`src/rtl/counter_pkg.sv`:
```
// Shared types and defaults for the PUF measurement-channel counter.
package counter_pkg;

    localparam int DEFAULT_WIDTH  = 8;
    localparam int DEFAULT_STEP_W = 4;

    typedef enum logic {
        DIR_DOWN = 1'b0,
        DIR_UP   = 1'b1
    } cnt_dir_e;

    typedef enum logic {
        MODE_WRAP = 1'b0,
        MODE_SAT  = 1'b1
    } cnt_mode_e;

endpackage

```
`src/rtl/counter_step_alu.sv`:
```
// Combinational next-count datapath: adds or subtracts the step and
// resolves carry/borrow into either wrap-around or saturation.
module counter_step_alu
    import counter_pkg::*;
#(
    parameter int WIDTH  = DEFAULT_WIDTH,
    parameter int STEP_W = DEFAULT_STEP_W
) (
    input  logic [WIDTH-1:0]  cur,
    input  logic [STEP_W-1:0] step,
    input  logic              up,
    input  logic              sat,
    output logic [WIDTH-1:0]  next_out,
    output logic              boundary
);

    logic [WIDTH:0] step_ext;
    logic [WIDTH:0] sum;
    logic [WIDTH:0] diff;
    cnt_dir_e       dir;
    cnt_mode_e      mode;

    // Zero-extend step to the WIDTH+1 working width.
    generate
        for (genvar gi = 0; gi <= WIDTH; gi++) begin : g_step_ext
            if (gi < STEP_W) begin : g_bit
                assign step_ext[gi] = step[gi];
            end else begin : g_zero
                assign step_ext[gi] = 1'b0;
            end
        end
    endgenerate

    assign dir  = cnt_dir_e'(up);
    assign mode = cnt_mode_e'(sat);
    assign sum  = {1'b0, cur} + step_ext;
    assign diff = {1'b0, cur} - step_ext;

    always_comb begin
        next_out = cur;
        boundary = 1'b0;
        if (dir == DIR_UP) begin
            boundary = sum[WIDTH];
            next_out = (boundary && mode == MODE_SAT) ? {WIDTH{1'b1}} : sum[WIDTH-1:0];
        end else begin
            boundary = diff[WIDTH];
            next_out = (boundary && mode == MODE_SAT) ? {WIDTH{1'b0}} : diff[WIDTH-1:0];
        end
    end

endmodule

```
`src/rtl/multi_mode_counter.sv`:
```
// Up/down wrap/saturate counter with terminal-count pulse and sticky overflow.
// Define MULTI_MODE_COUNTER_CMP_EN to build the registered compare-match output.
module multi_mode_counter
    import counter_pkg::*;
#(
    parameter int               WIDTH     = DEFAULT_WIDTH,
    parameter int               STEP_W    = DEFAULT_STEP_W,
    parameter logic [WIDTH-1:0] RESET_VAL = '0
) (
    input  logic              clk,
    input  logic              reset,
    input  logic              load,
    input  logic [WIDTH-1:0]  in,
    input  logic              enable,
    input  logic              up,
    input  logic              sat,
    input  logic [STEP_W-1:0] step,
    input  logic [WIDTH-1:0]  cmp_val,
    output logic [WIDTH-1:0]  out,
    output logic              tc,
    output logic              ovf,
    output logic              match
);

    logic [WIDTH-1:0] out_reg;
    logic [WIDTH-1:0] out_next;
    logic             tc_reg;
    logic             tc_next;
    logic             ovf_reg;
    logic             ovf_next;
    logic [WIDTH-1:0] alu_next;
    logic             alu_boundary;

    counter_step_alu #(
        .WIDTH  (WIDTH),
        .STEP_W (STEP_W)
    ) u_alu (
        .cur      (out_reg),
        .step     (step),
        .up       (up),
        .sat      (sat),
        .next_out (alu_next),
        .boundary (alu_boundary)
    );

    // Load beats enable; a load also clears the sticky overflow.
    always_comb begin
        out_next = out_reg;
        tc_next  = 1'b0;
        ovf_next = ovf_reg;
        if (load) begin
            out_next = in;
            ovf_next = 1'b0;
        end else if (enable) begin
            out_next = alu_next;
            tc_next  = alu_boundary;
            ovf_next = ovf_reg | alu_boundary;
        end
    end

    always_ff @(posedge clk or negedge reset) begin
        if (!reset) begin
            out_reg <= RESET_VAL;
            tc_reg  <= 1'b0;
            ovf_reg <= 1'b0;
        end else begin
            out_reg <= out_next;
            tc_reg  <= tc_next;
            ovf_reg <= ovf_next;
        end
    end

    assign out = out_reg;
    assign tc  = tc_reg;
    assign ovf = ovf_reg;

`ifdef MULTI_MODE_COUNTER_CMP_EN
    logic match_reg;

    // Compare against the value being registered so match lines up with out.
    always_ff @(posedge clk or negedge reset) begin
        if (!reset) begin
            match_reg <= (RESET_VAL == cmp_val);
        end else begin
            match_reg <= (out_next == cmp_val);
        end
    end

    assign match = match_reg;
`else
    logic unused_cmp_val;
    assign unused_cmp_val = ^cmp_val;
    assign match          = 1'b0;
`endif

endmodule

```
`config.mk`:
```
export PLATFORM = ihp-sg13g2
export DESIGN_NAME = multi_mode_counter
export DESIGN_NICKNAME = d
export VERILOG_FILES = /design/src/rtl/counter_pkg.sv /design/src/rtl/counter_step_alu.sv /design/src/rtl/multi_mode_counter.sv
export SDC_FILE = /design/constraint.sdc
export NUM_CORES = 1
export LEC_CHECK = 0
export ABC_AREA = 1
export ABC_CLOCK_PERIOD_IN_PS = 1650
export BUFFER_PORTS_ARGS = -buffer_cell sg13g2_buf_2
export CELL_PAD_IN_SITES_DETAIL_PLACEMENT = 2
export CELL_PAD_IN_SITES_GLOBAL_PLACEMENT = 2
export CORE_UTILIZATION = 27
export CTS_BUF_LIST = sg13g2_buf_4
export CTS_CLUSTER_SIZE = 6
export DETAILED_ROUTE_END_ITERATION = 8
export PLACE_DENSITY_LB_ADDON = 0.1
export SLEW_MARGIN = 5
export SYNTH_ARGS = -nofsm -noshare
export SYNTH_HDL_FRONTEND = slang
export SYNTH_SLANG_ARGS = --single-unit
```
`constraint.sdc`:
```
create_clock -name clk -period 1.65 [get_ports clk]
set_input_delay 0.2475 -clock clk [delete_from_list [all_inputs] [get_ports clk]]
set_output_delay 0.2475 -clock clk [all_outputs]
set_load 0.02 [all_outputs]
```
`ihp-sg13g2_excerpts/config.mk`:
```
# From ihp-sg13g2/config.mk (excerpt)
# A value set with ?= is a default, which the design's own settings replace.
export DONT_USE_CELLS += \
sg13g2_lgcp_1 \
sg13g2_sighold \
sg13g2_slgcp_1 \
sg13g2_dfrbp_2
export IO_PLACER_V ?= Metal2
export IO_PLACER_H ?= Metal3
export MIN_ROUTING_LAYER    ?= Metal2
export MAX_ROUTING_LAYER    ?= Metal5
```
`ihp-sg13g2_excerpts/tech.lef`:
```
# From ihp-sg13g2/lef/sg13g2_tech.lef (excerpt)
LAYER Metal1
  TYPE ROUTING ;
  DIRECTION HORIZONTAL ;
  PITCH 0.42 ;
  WIDTH 0.16 ;
END Metal1
LAYER Metal2
  TYPE ROUTING ;
  DIRECTION VERTICAL ;
  PITCH 0.48 ;
  WIDTH 0.20 ;
END Metal2
LAYER Metal3
  TYPE ROUTING ;
  DIRECTION HORIZONTAL ;
  PITCH 0.42 ;
  WIDTH 0.20 ;
END Metal3
LAYER Metal4
  TYPE ROUTING ;
  DIRECTION VERTICAL ;
  PITCH 0.48 ;
  WIDTH 0.20 ;
END Metal4
LAYER Metal5
  TYPE ROUTING ;
  DIRECTION HORIZONTAL ;
  PITCH 0.42 ;
  WIDTH 0.20 ;
END Metal5
# From ihp-sg13g2/lef/sg13g2_stdcell.lef (excerpt)
SITE CoreSite
  CLASS CORE ;
  SIZE 0.48 BY 3.78 ;
END CoreSite
```
`ihp-sg13g2_excerpts/setRC.tcl`:
```
# From ihp-sg13g2/setRC.tcl (excerpt)
# kohm/um and pF/um, for estimates until the routed wires are extracted.
set_layer_rc -layer Metal2 -resistance 2.53519E-03 -capacitance 1.69121E-04
set_layer_rc -layer Metal3 -resistance 1.54329E-03 -capacitance 1.82832E-04
set_layer_rc -layer Metal4 -resistance 6.31424E-04 -capacitance 1.66454E-04
set_layer_rc -layer Metal5 -resistance 6.84051E-04 -capacitance 8.57431E-05
set_wire_rc -signal -resistance 2.07259E-03 -capacitance 1.73072E-04
set_wire_rc -clock -resistance 2.48603E-03 -capacitance 1.44812E-04
```
`ihp-sg13g2_excerpts/cells.lib`:
```
/* Excerpt of the cell library that the flow read, with its values unchanged. Cells: for some kinds
   of gate, the type with the most total area after synthesis of the first run. Some cells of the
   worst setup path after synthesis of the first run are included. Some of that path's arcs have
   their delay table, in full. Of an arc's conditions, only those that set its delay on the path are
   kept. Other cells, attributes and tables are omitted. */
/* ihp-sg13g2/lib/sg13g2_stdcell_typ_1p20V_25C.lib */
library (sg13g2_stdcell_typ_1p20V_25C) {
  delay_model : table_lookup;
  capacitive_load_unit (1,pf);
  leakage_power_unit : "1pW";
  time_unit : "1ns";
  voltage_unit : "1V";
  nom_temperature : 25;
  nom_voltage : 1.2;
  operating_conditions (sg13g2_stdcell_typ_1p20V_25C) {
    process : 1;
    temperature : 25;
    voltage : 1.2;
  }
  lu_table_template (TIMING_DELAY_7x7ds1) {
    variable_1 : input_net_transition;
    variable_2 : total_output_net_capacitance;
  }
  cell (sg13g2_dfrbpq_1) {
    area : 48.9888;
    cell_leakage_power : 510.516;
    pin (Q) {
      direction : "output";
      function : "IQ";
      max_capacitance : 0.3;
    }
    pin (CLK) {
      direction : "input";
      capacitance : 0.00276968;
    }
    pin (D) {
      direction : "input";
      capacitance : 0.00141962;
    }
    pin (RESET_B) {
      direction : "input";
      capacitance : 0.00508666;
    }
    ff (IQ,IQN) {
      clear : "RESET_B'";
      clocked_on : "CLK";
      next_state : "D";
    }
  }
  cell (sg13g2_nand2_1) {
    area : 7.2576;
    cell_leakage_power : 81.2456;
    pin (Y) {
      direction : "output";
      function : "!(A*B)";
      max_capacitance : 0.3;
      timing () {
        related_pin : "A";
        timing_sense : negative_unate;
        timing_type : combinational;
        cell_fall (TIMING_DELAY_7x7ds1) {
          index_1 ("0.0186, 0.0966, 0.174, 0.3294, 0.6408, 1.263, 2.5074");
          index_2 ("0.001, 0.0234, 0.039, 0.0648, 0.108, 0.18, 0.3");
          values ( \
            "0.0301493, 0.124142, 0.187883, 0.29313, 0.469409, 0.762919, 1.25192", \
            "0.0529312, 0.165599, 0.230177, 0.335584, 0.511926, 0.805905, 1.2946", \
            "0.0657727, 0.201198, 0.27019, 0.377409, 0.55381, 0.84744, 1.33675", \
            "0.083334, 0.257155, 0.338092, 0.455491, 0.636576, 0.930417, 1.41947", \
            "0.108238, 0.339725, 0.442995, 0.58445, 0.789091, 1.09727, 1.58804", \
            "0.142924, 0.458353, 0.594399, 0.778627, 1.03151, 1.38982, 1.91688", \
            "0.191579, 0.617376, 0.80621, 1.05328, 1.38733, 1.84044, 2.47157" \
          );
        }
      }
    }
    pin (A) {
      direction : "input";
      capacitance : 0.00288593;
    }
    pin (B) {
      direction : "input";
      capacitance : 0.00297812;
    }
  }
  cell (sg13g2_nor2_2) {
    area : 10.8864;
    pin (Y) {
      direction : "output";
      function : "!(A+B)";
      max_capacitance : 0.3;
      timing () {
        related_pin : "B";
        timing_sense : negative_unate;
        timing_type : combinational;
        cell_rise (TIMING_DELAY_7x7ds1) {
          index_1 ("0.0186, 0.0966, 0.174, 0.3294, 0.6408, 1.263, 2.5074");
          index_2 ("0.001, 0.0234, 0.039, 0.0648, 0.108, 0.18, 0.3");
          values ( \
            "0.0310609, 0.0993172, 0.144975, 0.219761, 0.344584, 0.552478, 0.899323", \
            "0.0515849, 0.133242, 0.179925, 0.255235, 0.380412, 0.588677, 0.935714", \
            "0.062146, 0.161613, 0.212425, 0.289809, 0.415365, 0.623506, 0.970105", \
            "0.0767924, 0.204997, 0.266687, 0.354271, 0.486423, 0.696637, 1.04305", \
            "0.0960221, 0.26652, 0.346924, 0.456857, 0.612191, 0.839146, 1.19266", \
            "0.121341, 0.34647, 0.454533, 0.599503, 0.797765, 1.07213, 1.46405", \
            "0.153764, 0.45101, 0.594452, 0.790402, 1.05603, 1.41106, 1.90204" \
          );
        }
      }
    }
    pin (A) {
      direction : "input";
      capacitance : 0.00580332;
    }
    pin (B) {
      direction : "input";
      capacitance : 0.00560432;
    }
  }
  cell (sg13g2_xnor2_1) {
    area : 14.5152;
    cell_leakage_power : 194.767;
    pin (Y) {
      direction : "output";
      function : "!(A^B)";
      max_capacitance : 0.3;
    }
    pin (A) {
      direction : "input";
      capacitance : 0.00562179;
    }
    pin (B) {
      direction : "input";
      capacitance : 0.00508831;
    }
  }
  cell (sg13g2_xor2_1) {
    area : 14.5152;
    pin (X) {
      direction : "output";
      function : "(A^B)";
      max_capacitance : 0.3;
      timing () {
        related_pin : "B";
        timing_sense : positive_unate;
        timing_type : combinational;
        when : "!A";
        cell_rise (TIMING_DELAY_7x7ds1) {
          index_1 ("0.0186, 0.0966, 0.174, 0.3294, 0.6408, 1.263, 2.5074");
          index_2 ("0.001, 0.0234, 0.039, 0.0648, 0.108, 0.18, 0.3");
          values ( \
            "0.0748588, 0.203347, 0.292217, 0.440351, 0.688996, 1.10486, 1.79748", \
            "0.106176, 0.236836, 0.326459, 0.474968, 0.723575, 1.1395, 1.83238", \
            "0.127468, 0.258204, 0.347816, 0.496313, 0.745252, 1.16054, 1.85355", \
            "0.158904, 0.289961, 0.379787, 0.528071, 0.776976, 1.1926, 1.8856", \
            "0.203132, 0.33678, 0.426962, 0.574869, 0.823816, 1.23898, 1.93141", \
            "0.26273, 0.40308, 0.493507, 0.641577, 0.890709, 1.30495, 1.99694", \
            "0.338786, 0.497061, 0.586137, 0.734581, 0.983348, 1.39776, 2.08997" \
          );
        }
      }
    }
    pin (A) {
      direction : "input";
      capacitance : 0.00574527;
    }
    pin (B) {
      direction : "input";
      capacitance : 0.00513561;
    }
  }
}
```
## Cells and area after synthesis of the first run, for the excerpt's cell types

Instances and area:

| library cell | number | area (um^2) |
|---|---|---|
| dfrbpq_1 | 10 | 489.9 |
| nand2_1 | 40 | 290.3 |
| xnor2_1 | 8 | 116.1 |
| xor2_1 | 4 | 58.1 |
| nor2_2 | 4 | 43.5 |
| types not in the excerpt (21) | 80 | 714.7 |
| total | 146 | 1,712.6 |

## Worst setup path after synthesis of the first run, arc by arc

Ideal clock, no wire load.

| launch | value |
|---|---|
| path type | flip-flop to flip-flop |
| clock arrival at the launching flip-flop | 0.0000 ns |

Arc by arc:

| library cell | timing arc | transitions | slew at the input (ns) | load capacitance (pF) | cell delay (ns) |
|---|---|---|---|---|---|
| dfrbpq_1 | CLK to Q | rise to rise | 0.0000 | 0.0344 | 0.2430 |
| xor2_1 | B to X | rise to rise | 0.1472 | 0.0159 | 0.2071 |
| nand2_2 | A to Y | rise to fall | 0.1580 | 0.0055 | 0.0718 |
| nand2_2 | A to Y | fall to rise | 0.0524 | 0.0080 | 0.0403 |
| nand2_1 | A to Y | rise to fall | 0.0370 | 0.0055 | 0.0553 |
| nand2_2 | A to Y | fall to rise | 0.0522 | 0.0108 | 0.0448 |
| nand2_2 | A to Y | rise to fall | 0.0422 | 0.0055 | 0.0446 |
| nand2_2 | A to Y | fall to rise | 0.0442 | 0.0140 | 0.0476 |
| nand4_1 | A to Y | rise to fall | 0.0498 | 0.0141 | 0.1744 |
| inv_2 | A to Y | fall to rise | 0.2024 | 0.0088 | 0.0645 |
| nand2_2 | A to Y | rise to fall | 0.0545 | 0.0086 | 0.0557 |
| nor2_2 | B to Y | fall to rise | 0.0577 | 0.0149 | 0.0878 |
| nor2_1 | A to Y | rise to fall | 0.0838 | 0.0028 | 0.0527 |
| nand2_1 | A to Y | fall to rise | 0.0327 | 0.0029 | 0.0324 |
| nand2_1 | A to Y | rise to fall | 0.0328 | 0.0028 | 0.0423 |
| nand2_1 | A to Y | fall to rise | 0.0328 | 0.0014 | 0.0278 |

| end of the path | value |
|---|---|
| arrival time | 1.2920 ns |
| data required time | 1.5328 ns |
| slack | 0.2408 ns |

==> metrics, run 1 <==
status completed; tap cells 0; commonest non-fill, non-tap cells in the layout 40 x nand2_1, 27 x buf_2, 17 x buf_1, 16 x inv_1, 13 x nand3_1; Largest register FFs 8; CTS sink cnt 10; H-tree depth 1; WP data arrival 1.53 ns; vias in the first global route about 1,100; FMAX roughly 0.67 GHz; Metal4 WL post-DR approximately 7 um; nets between 200 and 250; Static Leak 245 nW; Metal3 wire length between 1500 and 2000 um; Max-slew headroom just over 90%; Detailed Routing Iterations Pass 1 4; CP max stage delay between 0.2 and 0.25 ns; Die X between 100 and 150 um; Fin Setup TNS 0 ns; largest net degree at the start of global routing 9; area of the core about 0.006 sq mm; post-route cell area 0.00207 sq mm; post-route ant nets 0; RSZ-0062 raised after global routing no; FF+latch area 492 sq um; Total Routing Usage GR between 4 and 5%; area of the mapped netlist between 0.0015 and 0.002 sq mm; WL/cell 23.0 um; row count 20; power per cell area 381 mW/mm^2; WP data required 1.70 ns; antenna violations before repair 0; Slew Limit Fails 0; syn_nets 172; Top-Level Pins 37; critical path class flop to flop; initial core utilization approximately 29%; CTS tree done; Clk pin slew, worst setup/hold paths approximately 0.04 ns; Critical Path Sink Type flop; Die Ht ~110 um; Ys Warns 1; WL final between 4000 and 5000 um; Bufs on Longest Clock Path 2; Mapped Avg Cell Area between 10 and 15 sq um; Routability Congestion between 0.4 and 0.5; initial DRC count 43; most common cell after layout, fill and taps aside nand2_1; Max IR drop VDD between 8 and 9 mV; Slowest-stage cell, CP dfrbpq_1; skew final ~0.0024 ns; FF+latch count, synth 10; DRT Metal2 WL about 2500 um; Fillers around 460; first-pass GRT wire length about 7000 um; Final Cycle Share 89.9%; vias per cell a little over 5; P&R area growth vs syn 20.7%; crit path max fanout 6; Via Count ~980; Hold Crit Class primary input to async pin; Yosys cell types 26; CTS Buf Count 3; post-DP HPWL 3720 um; max-fanout violation count 0; crit path cell chain inv_1 -> nand2_2 -> a21oi_2 -> nor2_1 -> nor2_2 -> nor2_2 -> nor3_2 -> nand3_1 -> nor2_2 -> nand2_2 -> buf_1 -> nand3_1 -> nand2_1 -> nand2_1 -> nand2_1; root buf cell buf_4; max cap viols 0; layout cell share with drive strength beyond 1 24.9%; sequential area share after synthesis 28.6%; Syn Inst Count 146; Setup crit start kind flop; global route total overflow 0; area of the multi-input gates between 0.001 and 0.0015 sq mm; PortBufs 27; DIE AREA about 0.013 sq mm; Post-route DRC 0; placed inst area a little under 0.002 sq mm; number of diodes 0; pin slew with the least headroom to its limit roughly 0.22 ns; Hold Violations, Final 0; Skew-Pair Late Insertion Delay between 0.15 and 0.2 ns; post-route minimum period between 1 and 1.5 ns; Setup violations, final 0
## Yosys cell counts
cell           instances  area share (%)
buf_4                  1            0.85
nor2b_1                2             1.1
inv_1                 16             5.1
nand2b_1               2             1.1
buf_1                  1            0.42
nand2_1               40              17
a21oi_2                1            0.85
nand3b_1               1            0.74
nor3_1                 1            0.53
nand3_1               13             6.9
buf_8                  1             1.4
a21oi_1                9             4.8
dlygate4sd2_1          1            0.85
tielo                  1            0.42
nand2_2                8             5.1
nor2_2                 4             2.5
a21o_1                 1            0.74
o21ai_1                5             2.6
xor2_1                 4             3.4
inv_2                  2            0.85
a22oi_1                4             2.5
dfrbpq_1              10              29
xnor2_1                8             6.8
nand4_1                1            0.64
nor3_2                 1            0.95
nor2_1                 8             3.4
## routing by layer
metal | share of wire, % | track usage [%] | vias up
Metal2 | 57 | 12.1 | 422
Metal1 | - | - | 554
Metal5 | 0 | 0 | -
Metal4 | 0.16 | 0 | 0
Metal3 | 43 | 7.28 | 2
## area by class of cell
type                       instances  share of cell area, %
timing repair buffer              44                   17.8
inverter                          18                   4.92
tie                                1                  0.351
multi-input combinational        113                   51.0
sequential                        10                   23.8
clock buffer                       3                   2.11
## logic make-up (layout without fill, tap and decap cells)
family	after synthesis	after routing	share of synthesized area (%)
AOI/OAI and AO/OA	20	20	11.5
xor gates and xnor gates	12	12	10.2
buffers and inverters	22	65	9.43
DFF	10	10	28.6
other	1	1	0.424
and+or+nand+nor	81	81	39.8
## timing repair
item / 4_1_cts / 5_1_grt
setup buffers: 0 / 6
hold buffers: 0 / 0
hold endpoints to repair: 0 / 0
resized for setup: 0 / 1
setup endpoints to repair: 0 / 2
## worst max-delay path: cells and delay by family, from the launching register on
family	cells	cell delay [ns]
compound gates	1	0.10
simple gates	12	0.92
buf+inv	2	0.15
flops	1	0.21
## worst paths after layout
| kind | slack, ns | startpoint | depth (start not counted) | end |
|---|---|---|---|---|
| max | 0.17 | out[0] | 15 | out[6] |
| max in group asynchronous | 1.11 | reset | 2 | out[4] |
| min | 0.26 | reset | 1 | tc |
| max reg2reg | 0.17 | out[0] | 15 | out[6] |
| min reg2reg | 0.32 | ovf | 2 | ovf |
| min in group clk | 0.29 | in[2] | 3 | out[2] |
## where the power goes
group / internal [mW] / switching (mW) / total, mW
clock: 0.0666 / 0.0502 / 0.117
combinational: 0.119 / 0.157 / 0.277
sequential: 0.363 / 0.0307 / 0.393
total: 0.549 / 0.238 / 0.787
## metrics by stage
stage / setup WS, ns / utilization (%) / hold slack (ns) / std cells / power [mW]
final: 0.167 / 34.5 / 0.256 / 189 / 0.787
after global routing: 0.00309 / 34.5 / 0.254 / 189 / 0.839
after CTS: 0.111 / 33.8 / 0.252 / 183 / 0.791
after detailed placement: 0.0638 / 33.0 / 0.313 / 180 / 0.672
after global placement: 0.122 / 33.0 / 0.283 / 180 / 0.665
after floorplan: 0.241 / - / 0.328 / 146 / 0.574
Note: power is estimated with default switching activity, not from simulation.
==> run 2: changes to the inputs <==
--- a/config.mk
+++ b/config.mk
@@ -8,13 +8,10 @@
 export ABC_AREA = 1
 export ABC_CLOCK_PERIOD_IN_PS = 1650
 export BUFFER_PORTS_ARGS = -buffer_cell sg13g2_buf_2
-export CELL_PAD_IN_SITES_DETAIL_PLACEMENT = 2
-export CELL_PAD_IN_SITES_GLOBAL_PLACEMENT = 2
 export CORE_UTILIZATION = 27
 export CTS_BUF_LIST = sg13g2_buf_4
 export CTS_CLUSTER_SIZE = 6
 export DETAILED_ROUTE_END_ITERATION = 8
-export PLACE_DENSITY_LB_ADDON = 0.1
 export SLEW_MARGIN = 5
 export SYNTH_ARGS = -nofsm -noshare
 export SYNTH_HDL_FRONTEND = slang
==> metrics, run 2 (synthesized netlist as in run 1, its figures left out) <==
status completed; Slowest-stage cell, CP dfrbpq_1; reg-to-reg endpoint out[6]; antenna violations before repair 0 (unchanged); initial core utilization 28.6% (unchanged); Slew Limit Fails 0 (unchanged); Reg power frac 50.0% (about the same); RSZ-0062 raised after global routing no; reg2reg start out[0]; Total Routing Usage GR 4.26% (-0.44 points); critical path's most frequent cell nand2_2; PortBufs 27 (unchanged); Max IR drop VDD 3.37 mV (-62%); root buf cell buf_4; P&R area growth vs syn 17.6%; Worst Setup SP out[0]; Critical Path Sink Type flop; Hold Crit Class primary input to async pin; WL final 3780 um (-13%); FMAX 0.694 GHz (+3.0%); pre-CTS setup slack 0.0523 ns (-0.0116 ns); most common cell after layout, fill and taps aside nand2_1; WP data required 1.71 ns (about the same); Routability Congestion 0.476 (+1.4%); CTS tree done; crit path cell chain nand2_1 -> inv_1 -> nand2_2 -> nand2_2 -> nand2_1 -> nand2_2 -> nand2_2 -> nand2_2 -> nand4_1 -> buf_4 -> inv_2 -> nand2_2 -> nor2_2 -> nor2_1 -> nand2_1 -> nand2_1 -> nand2_1; skew final 0.00443 ns (+0.00207 ns); nets 209 (-3.7%); pin slew with the least headroom to its limit 0.352 ns (+0.130 ns); Largest register FFs 8 (unchanged); Bufs on Longest Clock Path 2 (unchanged); max cap viols 0 (unchanged); Top-Level Pins 37 (unchanged); Setup violations, final 0 (unchanged); post-route ant nets 0 (unchanged); max-fanout violation count 0 (unchanged); Die X 115 um (unchanged); vias in the first global route 970 (-13%); Hold-fix buffers, CTS 0 (unchanged); global route total overflow 0 (unchanged); tap cells 0 (unchanged); layout cell share with drive strength beyond 1 26.0% (+1.1 points); Sw Ratio 30.1% (-0.20 points); largest net degree at the start of global routing 9 (unchanged); vias per cell 5.14 (-0.60%); Via Count 931 (-4.8%); post-route minimum period 1.44 ns (-0.0431 ns); CP max stage delay 0.23 ns (+0.02 ns); worst setup margin 0.210 ns (+0.0431 ns); H-tree depth 1 (unchanged); power per cell area 386 mW/mm^2 (+1.4%); first-pass GRT wire length 6110 um (-11%); CTS Buf Count 3 (unchanged); CTS sink cnt 10 (unchanged); area of the core 0.00599 sq mm (unchanged); DIE AREA 0.0131 sq mm (unchanged); Fin Setup TNS 0 ns (unchanged); crit path max fanout 5 (-1); Reg2Reg Depth 17 (+2); Die Ht 115 um (unchanged); WL/cell 20.9 um (-9.3%); Static Leak 250 nW (+2.1%); CP endpoint out[6]; post-DP HPWL 3080 um (-17%); P_sw 234 uW (-1.9%); commonest non-fill, non-tap cells in the layout 40 x nand2_1, 27 x buf_2, 16 x inv_1, 13 x nand3_1, 10 x dfrbpq_1; Post-route DRC 0 (unchanged); Clk pin slew, worst setup/hold paths 0.05 ns (about the same); WP data arrival 1.50 ns (-0.03 ns); Setup crit start kind flop; clock power share 16.8% (+1.9 points); critical path class flop to flop; Detailed Routing Iterations Pass 1 4 (unchanged); initial DRC count 83 (+93%); Skew-Pair Late Insertion Delay 0.17 ns (about the same); Cell Int Power 543 uW (-0.94%); Final Cycle Share 87.3% (-2.6 points); Reg2Reg Setup Slack 0.21 ns (+0.04 ns); Max-slew headroom 86.0% (-5.2 points); row count 20 (unchanged); Hold Violations, Final 0 (unchanged); Fillers 438 (-5.0%); number of diodes 0 (unchanged); Comb pwr share 33.2% (-2.0 points)
==> run 2: changes by cell type in the layout (fill, tap and decap cells not counted), sizes merged <==
cell / change
buf: -8
==> run 2: worst min-delay path by stage <==
stage	to	slack, ns	cells after the start
floorplan	ovf	0.33	2
global placement	ovf	0.28	2
detailed placement	ovf	0.29	2
CTS	out[4]	0.27	1
global route	out[1]	0.28	3
finish	out[4]	0.28	1
==> run 2: critical path, delay by kind of cell, from the launching register on <==
kind / cells / cell delay (ns)
and+or+nand+nor: 14 / 0.87
buffers and inverters: 3 / 0.21
DFF: 1 / 0.23
==> run 2: per-layer routing <==
layer | share of wire [%] | global-route usage (%) | wire (um) | up-vias
Metal5 | 0 | 0 | 0 | -
Metal4 | 0.32 | 0 | 12 | 0
Metal3 | 44 | 6.72 | 1660 | 6
Metal2 | 56 | 10.8 | 2110 | 387
Metal1 | - | - | - | 538
==> run 2: through the flow <==
stage | instances | util (%) | total power, mW | hold slack (ns) | area [sq um]
final | 181 | 33.6 | 0.777 | 0.281 | 2010
after global placement | 177 | 32.7 | 0.647 | 0.281 | 1960
after detailed placement | 177 | 32.7 | 0.652 | 0.287 | 1960
after global routing | 181 | 33.6 | 0.832 | 0.283 | 2010
after CTS | 180 | 33.4 | 0.786 | 0.275 | 2000
after floorplan | 146 | - | 0.574 | 0.328 | 1710
==> run 2: power groups by stage <==
stage	Clock (mW)	Sequential [mW]	Combinational [mW]
final	0.130	0.389	0.258
after global routing	0.145	0.394	0.293
after CTS	0.136	0.389	0.260
after detailed placement	0	0.393	0.259
after global placement	0	0.392	0.255
after floorplan	0	0.404	0.170
==> run 2: layout make-up <==
type                    count  area [sq um]  area share (%)
clock buffers               3          43.5            2.16
inverters                  18           102            5.05
multi-input cells         113          1050            52.3
flip-flops and latches     10           490            24.3
tie cells                   1          7.26           0.360
repair buffers             36           318            15.8
==> run 2: timing repair <==
| action | in CTS | in global routing |
|---|---|---|
| resized for setup | 0 | 0 |
| setup endpoints to repair | 0 | 5 |
| setup buffers | 0 | 1 |
| hold endpoints to repair | 0 | 0 |
